--- config.mk ---
export PLATFORM = ihp-sg13g2
export DESIGN_NAME = xnor_parity_ctrl
export DESIGN_NICKNAME = d
export VERILOG_FILES = /design/src/rtl/xnor_parity_ctrl_pkg.sv /design/src/rtl/xnor_parity_ctrl_xnor5.sv /design/src/rtl/xnor_parity_ctrl.sv
export SDC_FILE = /design/constraint.sdc
export NUM_CORES = 1
export LEC_CHECK = 0
export BUFFER_PORTS_ARGS = -buffer_cell sg13g2_buf_4
export CAP_MARGIN = 15
export CORE_MARGIN = 22
export CORE_UTILIZATION = 29
export CTS_CLUSTER_DIAMETER = 120
export DETAILED_ROUTE_END_ITERATION = 16
export HOLD_SLACK_MARGIN = 0.06
export SETUP_SLACK_MARGIN = 0.1
export SYNTH_ARGS = -nofsm -noshare
export SYNTH_HDL_FRONTEND = slang
export SYNTH_SLANG_ARGS = --single-unit
export TNS_END_PERCENT = 30
--- constraint.sdc ---
create_clock -name CK -period 1.6 [get_ports CK]
set_clock_uncertainty 0.1 [all_clocks]
set_input_delay 0 -clock CK [delete_from_list [all_inputs] [get_ports CK]]
set_output_delay 0 -clock CK [all_outputs]
set_load 0.01 [all_outputs]
--- src/rtl/xnor_parity_ctrl_pkg.sv ---
// ============================================================================
// Module : xnor_parity_defs (package)
// Brief  : Shared state encodings and requester count for xnor_parity_ctrl.
// Rev    : 1.0
// ============================================================================
`default_nettype none

package xnor_parity_defs;

    localparam int NUM_REQ = 2;

    typedef enum logic [0:0] {
        ST_IDLE = 1'b0,
        ST_OWN  = 1'b1
    } state_t;

endpackage

`default_nettype wire

--- src/rtl/xnor_parity_ctrl_xnor5.sv ---
// ============================================================================
// Module : xnor_parity_ctrl_xnor5
// Brief  : Five-input XNOR reduction cell shared between the requesters.
// Rev    : 1.0
// ============================================================================
`default_nettype none

module xnor_parity_ctrl_xnor5 (
    input  logic [4:0] a,
    output logic       y
);

    assign y = ~^a;

endmodule

`default_nettype wire

--- src/rtl/xnor_parity_ctrl.sv ---
// ============================================================================
// Module : xnor_parity_ctrl
// Brief  : Two-requester frame arbiter reporting the XNOR parity of each frame.
// Rev    : 1.0
// ============================================================================
`default_nettype none

module xnor_parity_ctrl
    import xnor_parity_defs::*;
#(
    parameter int CNT_W = 8
) (
    input  logic             CK,
    input  logic             CD,
    input  logic             REQ0,
    input  logic             REQ1,
    input  logic [4:0]       D0,
    input  logic [4:0]       D1,
    input  logic             LAST0,
    input  logic             LAST1,
    output logic             GNT0,
    output logic             GNT1,
    output logic             Z,
    output logic             ZV,
    output logic             ZID,
    output logic [CNT_W-1:0] CNT,
    output logic             BUSY
);

    localparam logic [CNT_W-1:0] C_CNT_MAX = {CNT_W{1'b1}};
    localparam logic [CNT_W-1:0] C_CNT_ONE = CNT_W'(1);

    state_t             r_state, w_state_nxt;
    logic               r_ptr, w_ptr_nxt;
    logic               r_owner, w_owner_nxt;
    logic               r_x, w_x_nxt;
    logic [CNT_W-1:0]   r_c, w_c_nxt;
    logic               r_zv, r_z, r_zid;
    logic [CNT_W-1:0]   r_cnt;

    logic [NUM_REQ-1:0] w_req;
    logic [NUM_REQ-1:0] w_gnt;
    logic               w_sel;
    logic               w_acc;
    logic               w_last;
    logic [4:0]         w_data;
    logic               w_xnor;
    logic               w_word;
    logic               w_x_acc;
    logic [CNT_W-1:0]   w_c_acc;
    logic               w_done;

    assign w_req = {REQ1, REQ0};

    // Grant: pointer priority when idle, exclusive to the owner mid-frame.
    always_comb begin
        w_gnt = '0;
        if (!CD) begin
            case (r_state)
                ST_IDLE: begin
                    if (w_req[r_ptr])
                        w_gnt[r_ptr] = 1'b1;
                    else if (w_req[~r_ptr])
                        w_gnt[~r_ptr] = 1'b1;
                end
                ST_OWN:  w_gnt[r_owner] = w_req[r_owner];
                default: w_gnt = '0;
            endcase
        end
    end

    assign w_sel  = w_gnt[1];
    assign w_acc  = |w_gnt;
    assign w_data = w_sel ? D1 : D0;
    assign w_last = w_sel ? LAST1 : LAST0;

    xnor_parity_ctrl_xnor5 u_xnor5 (
        .a (w_data),
        .y (w_xnor)
    );

    assign w_word = ~w_xnor;

    // A frame always starts in IDLE, so IDLE marks the first word.
    assign w_x_acc = (r_state == ST_IDLE) ? w_word : (r_x ^ w_word);
    assign w_c_acc = (r_state == ST_IDLE) ? C_CNT_ONE :
                     (r_c == C_CNT_MAX)   ? r_c : r_c + C_CNT_ONE;

    always_comb begin
        w_state_nxt = r_state;
        w_ptr_nxt   = r_ptr;
        w_owner_nxt = r_owner;
        w_x_nxt     = r_x;
        w_c_nxt     = r_c;
        w_done      = 1'b0;
        if (w_acc) begin
            w_x_nxt = w_x_acc;
            w_c_nxt = w_c_acc;
            if (w_last) begin
                w_state_nxt = ST_IDLE;
                w_ptr_nxt   = ~w_sel;
                w_done      = 1'b1;
            end else begin
                w_state_nxt = ST_OWN;
                w_owner_nxt = w_sel;
            end
        end
    end

    always_ff @(posedge CK) begin
        if (CD) begin
            r_state <= ST_IDLE;
            r_ptr   <= 1'b0;
            r_owner <= 1'b0;
            r_x     <= 1'b0;
            r_c     <= '0;
            r_zv    <= 1'b0;
            r_z     <= 1'b0;
            r_zid   <= 1'b0;
            r_cnt   <= '0;
        end else begin
            r_state <= w_state_nxt;
            r_ptr   <= w_ptr_nxt;
            r_owner <= w_owner_nxt;
            r_x     <= w_x_nxt;
            r_c     <= w_c_nxt;
            r_zv    <= w_done;
            if (w_done) begin
                r_z   <= ~w_x_acc;
                r_zid <= w_sel;
                r_cnt <= w_c_acc;
            end
        end
    end

    assign GNT0 = w_gnt[0];
    assign GNT1 = w_gnt[1];
    assign Z    = r_z;
    assign ZV   = r_zv;
    assign ZID  = r_zid;
    assign CNT  = r_cnt;
    assign BUSY = (r_state == ST_OWN);

endmodule

`default_nettype wire
# Word level (Yosys, flattened, before mapping)
# Index checks and enable logic that the tools add are counted.
# classes
n_addsub	1
magnitude_cmp	6
n_eq_ne	1
mux	24
n_bitwise	8
reduce_logical	7
# ops
op	n
two-way mux 8 bit	2
two-way mux 1 bit	14
adder 8 x 1 -> 8 bit, second input constant	1
equality test 8 bit, second input constant	1
less-than comparator 1 x 2 -> 1 bit, second input constant	3
two-way mux 2 bit	3
NOT 1 bit	6
two-way mux 5 bit	1
XNOR reduction 5 bit	1
case mux 2 bit (2 select lines)	1
AND reduction 2 bit	2
demux 1 bit (select 1 bit)	3
greater-or-equal comparator 1 bit, second input constant	3
logical AND 1 bit	3
AND 2 bit	1
OR reduction 2 bit	1
XOR 1 bit	1
# totals
regBits	23
inputBits	16
output_inout_bits	14
elab_cells	56

# Logic depth before layout (Yosys ltp)
# Gate-level depths: netlist (run 1).
# logic_depth
ltp_word	15
mapped_depth	8

# By module
# Synthesis (run 1) repeated with hierarchy kept, for this count alone.
# hier_totals
hier_cells	150
area_unflattened_um2	2491.1
# modules_own_cells
mod	n_inst	cells_each	area_each_um2	seq_area_each_um2
xnor_parity_ctrl	1	146	2433.1	1126.7
xnor_parity_ctrl_xnor5	1	4	58.1	0.0

# Least setup slack after synthesis (run 1)
# OpenSTA, ideal clock, no wires.
# synth_timing
path_kind	register to register
start	register r_state, in the netlist BUSY
end	register r_ptr
setup_ns	0.128
arrival_time_ns	0.987
t_required_ns	1.372
path_slack_ns	0.385
stages_incl_launch_ff	9
path_buffers	2
period_less_slack_ns	1.215
cell_sequence	dfrbpq_1 -> nor2_1 -> a221oi_1 -> buf_2 -> mux2_1 -> nand2_2 -> buf_2 -> nand3_1 -> o21ai_1
# synth_via
elab_chain_len	5
# synth_rtl
element	line_no	rtl
from (decl)	xnor_parity_ctrl.sv:33	state_t r_state, w_state_nxt;
from (signal assigned)	xnor_parity_ctrl.sv:122	r_state <= w_state_nxt;
NOT 1 bit	n/a	
case mux 2 bit (2 select lines) *	xnor_parity_ctrl.sv:59	case (r_state)
two-way mux 2 bit *	xnor_parity_ctrl.sv:58	if (!CD) begin
net GNT1	xnor_parity_ctrl.sv:22	output logic GNT1,
OR reduction 2 bit or two-way mux 1 bit (tied branches)	xnor_parity_ctrl.sv:73, xnor_parity_ctrl.sv:75	
AND reduction 2 bit (no line)	n/a	
to (signal assigned)	xnor_parity_ctrl.sv:123	r_ptr <= w_ptr_nxt;
to (decl)	xnor_parity_ctrl.sv:34	logic r_ptr, w_ptr_nxt;
# Mark *: on every way through the listed nets, which the timed path passes. The rest lies on a longest branch.
# A chain may end at the register's enable or synchronous reset.

# Worst setup path in the final report (run 1)
# layout_timing
start	register r_state, in the netlist BUSY
end	register r_owner
# layout_via
elab_chain_len	6
# layout_rtl
element	line_no	rtl
NOT 1 bit	n/a	
case mux 2 bit (2 select lines) *	xnor_parity_ctrl.sv:59	
two-way mux 2 bit *	xnor_parity_ctrl.sv:58	
two-way mux 1 bit	xnor_parity_ctrl.sv:75	assign w_last = w_sel ? LAST1 : LAST0;
NOT 1 bit (no line)	n/a	
AND reduction 2 bit (no line)	n/a	
to (signal assigned)	xnor_parity_ctrl.sv:124	r_owner <= w_owner_nxt;
to (decl)	xnor_parity_ctrl.sv:35	logic r_owner, w_owner_nxt;
# Mark *: on every way between the ends. The rest lies on a longest branch, timed or not.

==> impl_metrics.tcl, run 1 <==
set metrics [dict create \
    cellPowerDensity_nw_per_um2 386 \
    final_layout_size_suffix_gt1_share_pct 18.3 \
    setup_slack_after_layout_ns 0.170 \
    yosys.area_share.simple_pct 23.4 \
    outcome "finished clean" \
    post_synth_num_cell_types 32 \
    slew_viol_final 0 \
    first_iter_violations 30 \
    ordered_list_of_cells_on_the_worst_path "buf_1 > nor2b_1 > a22oi_1 > and3_1 > a21o_1 > a21oi_1 > dlygate4sd3_1" \
    synth.area.top_cells "dfrbpq_1 (46%), o21ai_1 (6.3%), xnor2_1 (4.8%), nand3_1 (4.5%), a21oi_1 (3.3%)" \
    number_of_cell_rows 24 \
    gr-total-overflow 0 \
    drc 0 \
    final-seq-area_um2 1130 \
    power_report.internal_total_mw 1.01 \
    postSynthRegisterBits 23 \
    fin_total_pwr_mw 1.23 \
    grt_first_pass_wirelength_um 7070 \
    top_level_ports 30 \
    rsz0062_at_grt "no" \
    layout_worst_path_cycle_share_pct 89.4 \
    critPathMaxFanout 7 \
    drt.antenna.violating_nets 0 \
    route.detailed.wl_per_inst_um 19.6 \
    synth_xor_xnor_area_share_pct 7.14 \
    pin_count_of_the_biggest_net_entering_global_routing 9 \
    tightest_slew_ns 0.178 \
    portBuffers 29 \
    vdd_drop_max_mv 2.07 \
    syn_area_per_cell_um2 15.8 \
    mostFrequentLayoutCells "buf_4 (34), dfrbpq_1 (23), tiehi (23), o21ai_1 (17), buf_1 (16)" \
    maxSlewHeadroom_pct 92.9 \
    finish.utilization_pct 38.5 \
    cp.arrival_ns 1.40 \
    cts.path.max_buffers 2 \
    reg_power_share_pct 66.4 \
    cp-start-kind "flop" \
    post_synth_instance_area_um2 2440 \
    swShare_pct 17.8 \
    fin_hold_ws_ns 0.0795 \
    fanout_violations 0 \
    gp_routability_congestion 0.540 \
    critPathRequiredTime_ns 1.57 \
    dpl.hpwl_um 3580 \
    cts_root_buf "buf_4" \
    globalRouteTotalUtil_pct 3.55 \
    drv_cap 0 \
    min_period_ns 1.43 \
    timing.critical_path.to_type "flop" \
    synth_compound_area_share_pct 13.5 \
    crit_type "reg -> reg" \
    hold_path_class "in -> reg" \
    power_frac_clock_pct 19.7 \
    fin_nets 241 \
    die_area_um2 18400 \
    drt_first_pass_iters 4 \
    die_x_um 136 \
    ys_seq_area_share_pct 46.2 \
    worst_path_largest_cell_delay_ns 0.38 \
    antenna-diode-count 0 \
    antenna_violations_before_repair 0 \
    first_global_vias 1226 \
    tap_cells 0 \
    layout_overhead_on_the_synthesized_area_pct 30.7 \
    muxShareOfSynthArea_pct 2.23 \
    die-height_um 136 \
    syn_inst 154 \
    ctsHtreeMaxLevel 2 \
    clk-insertion-delay-late_ns 0.19 \
    final-hold-violation-count 0 \
    largest_family_of_logic_cells_by_synthesized_area "simple AND/OR/NAND/NOR gates" \
    post_synth_top_area_share_pct 46.2 \
    top_achievable_clock_speed_mhz 699 \
    cts_tree "done" \
    clock_buffer_count_from_cts 5 \
    routed-via-count 1181 \
    slowest_stage "dlygate4sd3_1" \
    initial_core_util_pct 29.5 \
    setup-violations-final 0 \
    leakagePower_nw 332 \
    vias_per_cell 5.27 \
    floorplan.core_area_um2 8270 \
    fillerInstances 543 \
    most_common_cell_after_layout_fill_and_taps_aside "buf_4" \
    cts.sink_count 23 \
    routed_wl_um 4400 \
    synth.yosys.warnings 1 \
    place_ws_ns 0.218 \
    power.switching_uw 219 \
    comb_power_share_pct 13.8 \
    setup_total_negative_slack_ns 0 \
    clk_pin_slew_worst_paths_ns 0.04 \
    synth_top_area_cell "dfrbpq_1" \
    multi_input_area_um2 1130 \
]
==> kinds of logic (layout without fill, tap and decap cells) <==
group	count (synthesis)	count (layout)
xor gates and xnor gates	12	12
AOI/OAI and AO/OA	33	33
DFF	23	23
buffers and inverters	19	67
other	1	23
muxes	3	3
and+or+nand+nor	63	63
==> power groups by stage <==
| stage | Combinational [mW] | Clock, mW | Sequential, mW |
|---|---|---|---|
| after floorplan | 0.101 | 0 | 0.828 |
| after global placement | 0.161 | 0 | 0.828 |
| after detailed placement | 0.161 | 0 | 0.829 |
| after CTS | 0.169 | 0.252 | 0.818 |
| after global routing | 0.190 | 0.271 | 0.820 |
| final | 0.170 | 0.243 | 0.818 |
==> layout make-up <==
| cell class | count | area share [%] |
|---|---|---|
| clock inverters | 1 | 0.171 |
| clock buffers | 5 | 2.28 |
| multi-input cells | 111 | 35.4 |
| inverters | 9 | 1.54 |
| flip-flops and latches | 23 | 35.4 |
| tie cells | 23 | 5.24 |
| repair buffers | 52 | 20.0 |
==> what timing repair did <==
action / in CTS / in global routing
hold endpoints to repair: 8 / 0
resized for setup: 0 / 0
hold buffers: 5 / 0
setup buffers: 0 / 3
endpoints found under the setup margin: 0 / 2
==> Yosys cell counts <==
library cell  count
nand4_1           1
tiehi             1
nand2_2           1
or3_1             1
nand2_1          11
a22oi_1           2
and4_1            1
nand2b_1          5
nor3_1            5
nor2b_1           3
buf_1             2
xnor2_1           8
buf_8             2
a21o_1            1
inv_1             9
nor3_2            1
a221oi_1          4
and3_1            1
or2_1             2
dfrbpq_1         23
nand3_1          12
buf_4             2
mux2_1            3
a21oi_1           9
nand2b_2          1
and4_2            1
xor2_1            4
buf_2             4
and3_2            1
o21ai_1          17
nor2_1           11
and2_1            5
==> worst max-delay path, delay by kind of cell, from the launching register on <==
kind	cells	cell delay (ns)
AOI/OAI and AO/OA	3	0.25
DFF	1	0.20
buffers and inverters	2	0.54
and+or+nand+nor	2	0.22
==> final timing paths <==
kind | from | cells after the start | slack [ns] | end
worst max-delay path | BUSY | 7 | 0.17 | r_owner
worst min-delay path | LAST0 | 4 | 0.08 | Z
worst max register to register | BUSY | 7 | 0.17 | r_owner
worst min register to register | CNT[2] | 2 | 0.19 | CNT[2]
==> routing by layer <==
metal,global-route usage [%],vias to the layer above,routed length [um]
Metal1,-,664,-
Metal4,0,0,63
Metal3,6.19,18,2170
Metal5,0,-,0
Metal2,8.25,499,2170
==> state kept, by name, summed over array words and instances (netlist names) <==
signal / flops
Z: 1
r_ptr: 1
r_x: 1
CNT: 8
ZV: 1
BUSY: 1
ZID: 1
r_owner: 1
r_c: 8
==> per-stage QoR <==
step	cell area [um2]	std cells
6_report	3190	224
5_1_grt	3190	224
4_1_cts	3160	221
3_5_place_dp	3000	210
3_3_place_gp	3000	210
2_1_floorplan	2600	176
Power figures use the tool's default switching activity.
==> run 2: changes to the inputs <==
--- a/config.mk
+++ b/config.mk
@@ -5,6 +5,7 @@
 export SDC_FILE = /design/constraint.sdc
 export NUM_CORES = 1
 export LEC_CHECK = 0
+export ABC_AREA = 1
 export BUFFER_PORTS_ARGS = -buffer_cell sg13g2_buf_4
 export CAP_MARGIN = 15
 export CORE_MARGIN = 22
==> impl_metrics.tcl, run 2 <==
set metrics [dict create \
    cp-start-kind "flop" \
    timing.critical_path.buf_inv 0 \
    cts_root_buf "buf_4" \
    worstReg2RegEnd "CNT[3]" \
    die_x_um 135 \
    setup_total_negative_slack_ns 0 \
    cts_repair_resize_count 0 \
    fillerInstances 509 \
    globalRouteTotalUtil_pct 3.39 \
    drt.antenna.violating_nets 0 \
    fin_total_pwr_mw 1.34 \
    clock_buffer_count_from_cts 5 \
    drt_first_pass_iters 4 \
    top_achievable_clock_speed_mhz 708 \
    ys_top_cells_by_count "nand2_1 (27), dfrbpq_1 (23), o21ai_1 (20)" \
    most_common_cell_after_layout_fill_and_taps_aside "buf_4" \
    ys_seq_area_share_pct 47.3 \
    fanout_violations 0 \
    floorplan.core_area_um2 7850 \
    routed-via-count 1150 \
    fin_nets 250 \
    worstSetupEndpoint "CNT[3]" \
    synth.most_common_cell "nand2_1" \
    die-height_um 135 \
    cts.sink_count 23 \
    cts_tree "done" \
    hold_path_class "in -> reg" \
    clk-insertion-delay-late_ns 0.19 \
    antenna_violations_before_repair 0 \
    synth.yosys.warnings 1 \
    drv_cap 0 \
    number_of_cell_rows 23 \
    portBuffers 29 \
    vdd_drop_max_mv 2.82 \
    ctsHtreeMaxLevel 2 \
    outcome "finished clean" \
    critPathRequiredTime_ns 1.56 \
    pin_count_of_the_biggest_net_entering_global_routing 9 \
    mostFrequentLayoutCells "buf_4 (36), nand2_1 (27), dfrbpq_1 (23), tiehi (23), o21ai_1 (20)" \
    r2r_startpoint "r_c[0]" \
    synth_top_area_cell "dfrbpq_1" \
    setup_slack_after_layout_ns 0.188 \
    antenna-diode-count 0 \
    postSynth.topFlopCell "dfrbpq_1" \
    slew_viol_final 0 \
    tap_cells 0 \
    worst-r2r-setup-slack_ns 0.19 \
    timing.critical_path.to_type "flop" \
    place_ws_ns 0.175 \
    final-seq-area_um2 1130 \
    routed_wl_um 4190 \
    rsz0062_at_grt "yes" \
    syn_area_per_cell_um2 14.5 \
    critPathMaxFanout 6 \
    gr-total-overflow 0 \
    crit_path_start "r_c[0]" \
    first_global_vias 1193 \
    family_of_cells_with_the_greatest_summed_delay_on_the_critical_path "simple AND/OR/NAND/NOR gates" \
    final_area_um2 3170 \
    r2r.worst_path.cells 8 \
    setup-violations-final 0 \
    tightest_slew_ns 0.188 \
    postSynthRegisterBits 23 \
    gp_routability_congestion 0.491 \
    initial_core_util_pct 30.4 \
    crit_type "reg -> reg" \
    leakagePower_nw 306 \
    die_area_um2 18100 \
    layout_worst_path_cycle_share_pct 88.2 \
    layout_overhead_on_the_synthesized_area_pct 33.0 \
    top_level_ports 30 \
    crit_path_frequent_cell "nand3_1" \
    maxSlewHeadroom_pct 92.5 \
    fin_cells 233 \
    cellPowerDensity_nw_per_um2 422 \
    post_synth_instance_area_um2 2380 \
    synth.area.top_cells "dfrbpq_1 (47%), nand2_1 (8.2%), o21ai_1 (7.6%), xnor2_1 (5.5%), a21oi_1 (5.3%)" \
    dpl_cells 217 \
    syn_inst 164 \
    drc 0 \
    route.detailed.wl_per_inst_um 18.0 \
    worst_path_largest_cell_delay_ns 0.24 \
    min_period_ns 1.41 \
    post_synth_num_cell_types 21 \
    vias_per_cell 4.94 \
    grt_first_pass_wirelength_um 6680 \
    final-hold-violation-count 0 \
    path_depth 8 \
    clk_pin_slew_worst_paths_ns 0.04 \
    final_layout_size_suffix_gt1_share_pct 24.5 \
    slowest_stage "dfrbpq_1" \
    post_synth_top_area_share_pct 47.3 \
    ordered_list_of_cells_on_the_worst_path "nand3_1 > nor2_2 > nand3_1 > nor2b_1 > nand2_2 > a21oi_1 > nand2_1 > o21ai_1" \
    cp.arrival_ns 1.37 \
    first_iter_violations 33 \
    multi_input_area_um2 1100 \
    place_area_um2 2980 \
    dpl.hpwl_um 3440 \
    cts.path.max_buffers 2 \
]
## run 2: kinds of logic (layout without fill, tap and decap cells)
logic type | after synthesis | after routing | share of synthesized area, %
buf+inv | 22 | 69 | 6.47
compound gates | 36 | 36 | 13.9
flops | 23 | 23 | 47.3
other cells | 1 | 23 | 0.304
simple gates | 72 | 72 | 26.0
xor+xnor | 10 | 10 | 6.09
## run 2: routing by layer
| metal | vias to the layer above | routed length, um | share of wire (%) | global-route usage (%) |
|---|---|---|---|---|
| Metal1 | 656 | - | - | - |
| Metal2 | 478 | 2260 | 54 | 8.37 |
| Metal3 | 16 | 1870 | 45 | 5.55 |
| Metal4 | 0 | 63 | 1.5 | 0 |
| Metal5 | - | 0 | 0 | 0 |
## run 2: final cells by class
cell class                 instances  area share [%]
inverter                          20            4.41
clock buffer                       5            2.29
tie                               23            5.26
timing repair buffer              43            17.8
clock inverter                     1           0.172
multi-input combinational        118            34.6
sequential                        23            35.5
## run 2: worst min-delay path by stage
stage	slack, ns	to	from	cells past startpoint
6_report	0.09	r_ptr	REQ0	5
4_1_cts	0.11	r_x	REQ0	4
2_1_floorplan	-0.05	r_owner	CD	1
5_1_grt	0.12	r_ptr	REQ0	5
3_5_place_dp	0.05	ZID	CD	2
3_3_place_gp	0.05	ZID	CD	2
## run 2: what timing repair did
action,CTS,global route
setup buffers,0,7
hold buffers,3,0
endpoints found under the hold margin,10,0
endpoints found under the setup margin,0,17
## run 2: tightest hold or removal path, delay by kind of cell
kind	cells	cell delay [ns]
AO/OA/AOI/OAI	1	0.06
buffers and inverters	2	0.11
AND/OR/NAND/NOR	2	0.17
## run 2: stage by stage
stage	hold WS [ns]	utilization, %
floorplan	-0.0473	-
global placement	0.0506	38.0
detailed placement	0.0521	38.0
CTS	0.108	39.6
global route	0.117	40.4
finish	0.0882	40.4
## run 2: report_power, final
| group | internal [mW] | total [mW] | switching [mW] |
|---|---|---|---|
| clock network | 0.117 | 0.238 | 0.121 |
| logic | 0.111 | 0.230 | 0.120 |
| registers | 0.843 | 0.870 | 0.0270 |
| total | 1.07 | 1.34 | 0.267 |
==> run 3: changes to the inputs <==
--- a/config.mk
+++ b/config.mk
@@ -9,12 +9,14 @@
 export BUFFER_PORTS_ARGS = -buffer_cell sg13g2_buf_4
 export CAP_MARGIN = 15
 export CORE_MARGIN = 22
-export CORE_UTILIZATION = 29
+export CORE_UTILIZATION = 54
 export CTS_CLUSTER_DIAMETER = 120
 export DETAILED_ROUTE_END_ITERATION = 16
 export HOLD_SLACK_MARGIN = 0.06
+export PLACE_DENSITY = 0.8
 export SETUP_SLACK_MARGIN = 0.1
 export SYNTH_ARGS = -nofsm -noshare
 export SYNTH_HDL_FRONTEND = slang
+export SYNTH_HIERARCHICAL = 1
 export SYNTH_SLANG_ARGS = --single-unit
 export TNS_END_PERCENT = 30
==> impl_metrics.tcl, run 3 <==
set metrics [dict create \
    outcome "finished clean" \
    postSynthRegisterBits 23 \
    crit_path_frequent_cell "nand2_2" \
    fanout_violations 0 \
    tap_cells 0 \
    synth_top_area_cell "dfrbpq_1" \
    synth.most_common_cell "nand2_1" \
    hold_path_class "in -> reg" \
    clk-insertion-delay-late_ns 0.20 \
    synth.yosys.warnings 4 \
    vdd_drop_max_mv 2.69 \
    ys_top_cells_by_count "nand2_1 (41), dfrbpq_1 (23), nand3_1 (13)" \
    post_synth_top_area_share_pct 47.8 \
    crit_type "reg -> reg" \
    cts_tree "done" \
    r2r_startpoint "BUSY" \
    cellPowerDensity_nw_per_um2 390 \
    most_common_cell_after_layout_fill_and_taps_aside "nand2_1" \
    routed_wl_um 5160 \
    ordered_list_of_cells_on_the_worst_path "buf_4 > a21oi_2 > nand2_2 > mux2_1 > inv_1 > nand2_1 > nand3_1 > nand2_2 > nand2_2 > nand2_2 > xor2_1 > inv_2 > nand2_2 > nand2_2" \
    critPathRequiredTime_ns 1.58 \
    fin_cells 237 \
    syn_inst 159 \
    final-hold-violation-count 0 \
    final_layout_size_suffix_gt1_share_pct 26.2 \
    die-height_um 110 \
    cts_root_buf "buf_2" \
    dpl_cells 216 \
    drt_first_pass_iters 4 \
    ctsHtreeMaxLevel 2 \
    vias_per_cell 5.29 \
    grt_first_pass_wirelength_um 7750 \
    cp-start-kind "flop" \
    top_achievable_clock_speed_mhz 669 \
    drt.antenna.violating_nets 0 \
    cp.arrival_ns 1.48 \
    postSynth.topFlopCell "dfrbpq_1" \
    cts.path.max_buffers 2 \
    first_global_vias 1222 \
    ys_seq_area_share_pct 47.8 \
    worstSetupEndpoint "Z" \
    worst_path_largest_cell_delay_ns 0.21 \
    drc 0 \
    layout_worst_path_cycle_share_pct 93.4 \
    syn_area_per_cell_um2 14.8 \
    r2r.worst_path.cells 14 \
    critPathMaxFanout 5 \
    route.detailed.wl_per_inst_um 21.8 \
    portBuffers 29 \
    setup-violations-final 0 \
    post_synth_instance_area_um2 2360 \
    worstReg2RegEnd "Z" \
    floorplan.core_area_um2 4230 \
    pin_count_of_the_biggest_net_entering_global_routing 9 \
    slowest_stage "dfrbpq_2" \
    mostFrequentLayoutCells "nand2_1 (35), buf_4 (30), tiehi (23), dfrbpq_1 (21), buf_1 (15)" \
    routed-via-count 1254 \
    top_level_ports 30 \
    layout_overhead_on_the_synthesized_area_pct 37.4 \
    die_x_um 110 \
    tightest_slew_ns 0.316 \
    fin_nets 254 \
    hold_path.startpoint "LAST0" \
    slew_viol_final 0 \
    maxSlewHeadroom_pct 87.4 \
    number_of_cell_rows 17 \
    dpl.hpwl_um 3860 \
    finish.utilization_pct 76.6 \
    drv_cap 0 \
    initial_core_util_pct 55.7 \
    clk_pin_slew_worst_paths_ns 0.06 \
    crit_path_start "BUSY" \
    worst-r2r-setup-slack_ns 0.11 \
    clock_buffer_count_from_cts 5 \
    antenna-diode-count 0 \
    antenna_violations_before_repair 0 \
    min_period_ns 1.49 \
    synth.area.top_cells "dfrbpq_1 (48%), nand2_1 (13%), nand3_1 (5.0%), o21ai_1 (4.6%), a21oi_1 (4.2%)" \
    first_iter_violations 162 \
    globalRouteTotalUtil_pct 5.85 \
    gp_routability_congestion 0.525 \
    gr-total-overflow 0 \
    rsz0062_at_grt "yes" \
    die_area_um2 12100 \
    leakagePower_nw 82.2 \
    timing.critical_path.to_type "flop" \
    cts.sink_count 23 \
    post_synth_num_cell_types 25 \
]
[run 3: cell types whose count changed in the layout (fill, tap and decap cells not counted), moves of 3 or more]
cell	change
inv_1	-5
nand3_1	+3
xnor2_1	-4
buf_1	+6
nor2_1	-3
a21oi_1	-4
nand2_1	+8
o21ai_1	-8
mux2_1	+4
nand2b_2	-3
buf_4	-6
buf_2	+7
[run 3: timing repair]
action,CTS,global route
gates resized for setup,5,9
endpoints found under the setup margin,2,11
hold buffers,5,0
pin swaps,8,9
setup buffers,6,4
endpoints found under the hold margin,14,0
[run 3: metal layers]
layer   vias up  part of all wire [%]  global-route usage (%)  routed length [um]
Metal2      551                    57                    15.7                2960
Metal1      669                     -                       -                   -
Metal5        -                     0                       0                   0
Metal3       34                    39                    8.59                2020
Metal4        0                   3.7                       0                 190
[run 3: layout make-up]
class | count | area [um2]
Sequential cell | 23 | 1130
Inverter | 15 | 102
Clock inverter | 1 | 5.44
Fill cell | 201 | 989
Timing Repair Buffer | 54 | 691
Clock buffer | 5 | 45.4
Tie cell | 23 | 167
Multi-Input combinational cell | 116 | 1100
[run 3: metrics by stage]
step	area [um2]	power (mW)	worst slack, ns	TNS, ns	hold WS [ns]
floorplan	2510	0.976	0.156	0	-0.0624
global placement	2960	1.04	0.176	0	0.0716
detailed placement	2960	1.05	0.0393	0	0.0792
CTS	3170	1.24	0.104	0	0.0963
global route	3240	1.31	-0.0143	-0.0143	0.0947
finish	3240	1.26	0.105	0	0.0882
[run 3: cell families after synthesis]
group | count (synthesis) | synth area share, %
buf+inv | 19 | 6.55
mux | 5 | 3.85
compound gates | 24 | 9.48
other cells | 1 | 0.308
flops | 23 | 47.8
simple gates | 81 | 28.3
xor+xnor | 6 | 3.70
[run 3: how the worst min path moves through the flow]
stage | endpoint | cells after the start
3_5_place_dp | ZID | 2
2_1_floorplan | GNT0 | 1
6_report | ZV | 5
3_3_place_gp | ZID | 2
4_1_cts | GNT0 | 3
5_1_grt | ZV | 5
[run 3: report_power, final]
part | internal [mW] | switching, mW
clock network | 0.0644 | 0.114
registers | 0.825 | 0.0210
logic | 0.114 | 0.123
[run 3: critical path, delay by kind of cell (launching register included)]
| family | cells | cell delay, ns |
|---|---|---|
| AOI/OAI and AO/OA | 1 | 0.08 |
| muxes | 1 | 0.20 |
| buffers and inverters | 3 | 0.17 |
| DFF | 1 | 0.21 |
| and+or+nand+nor | 8 | 0.50 |
| xor gates and xnor gates | 1 | 0.11 |
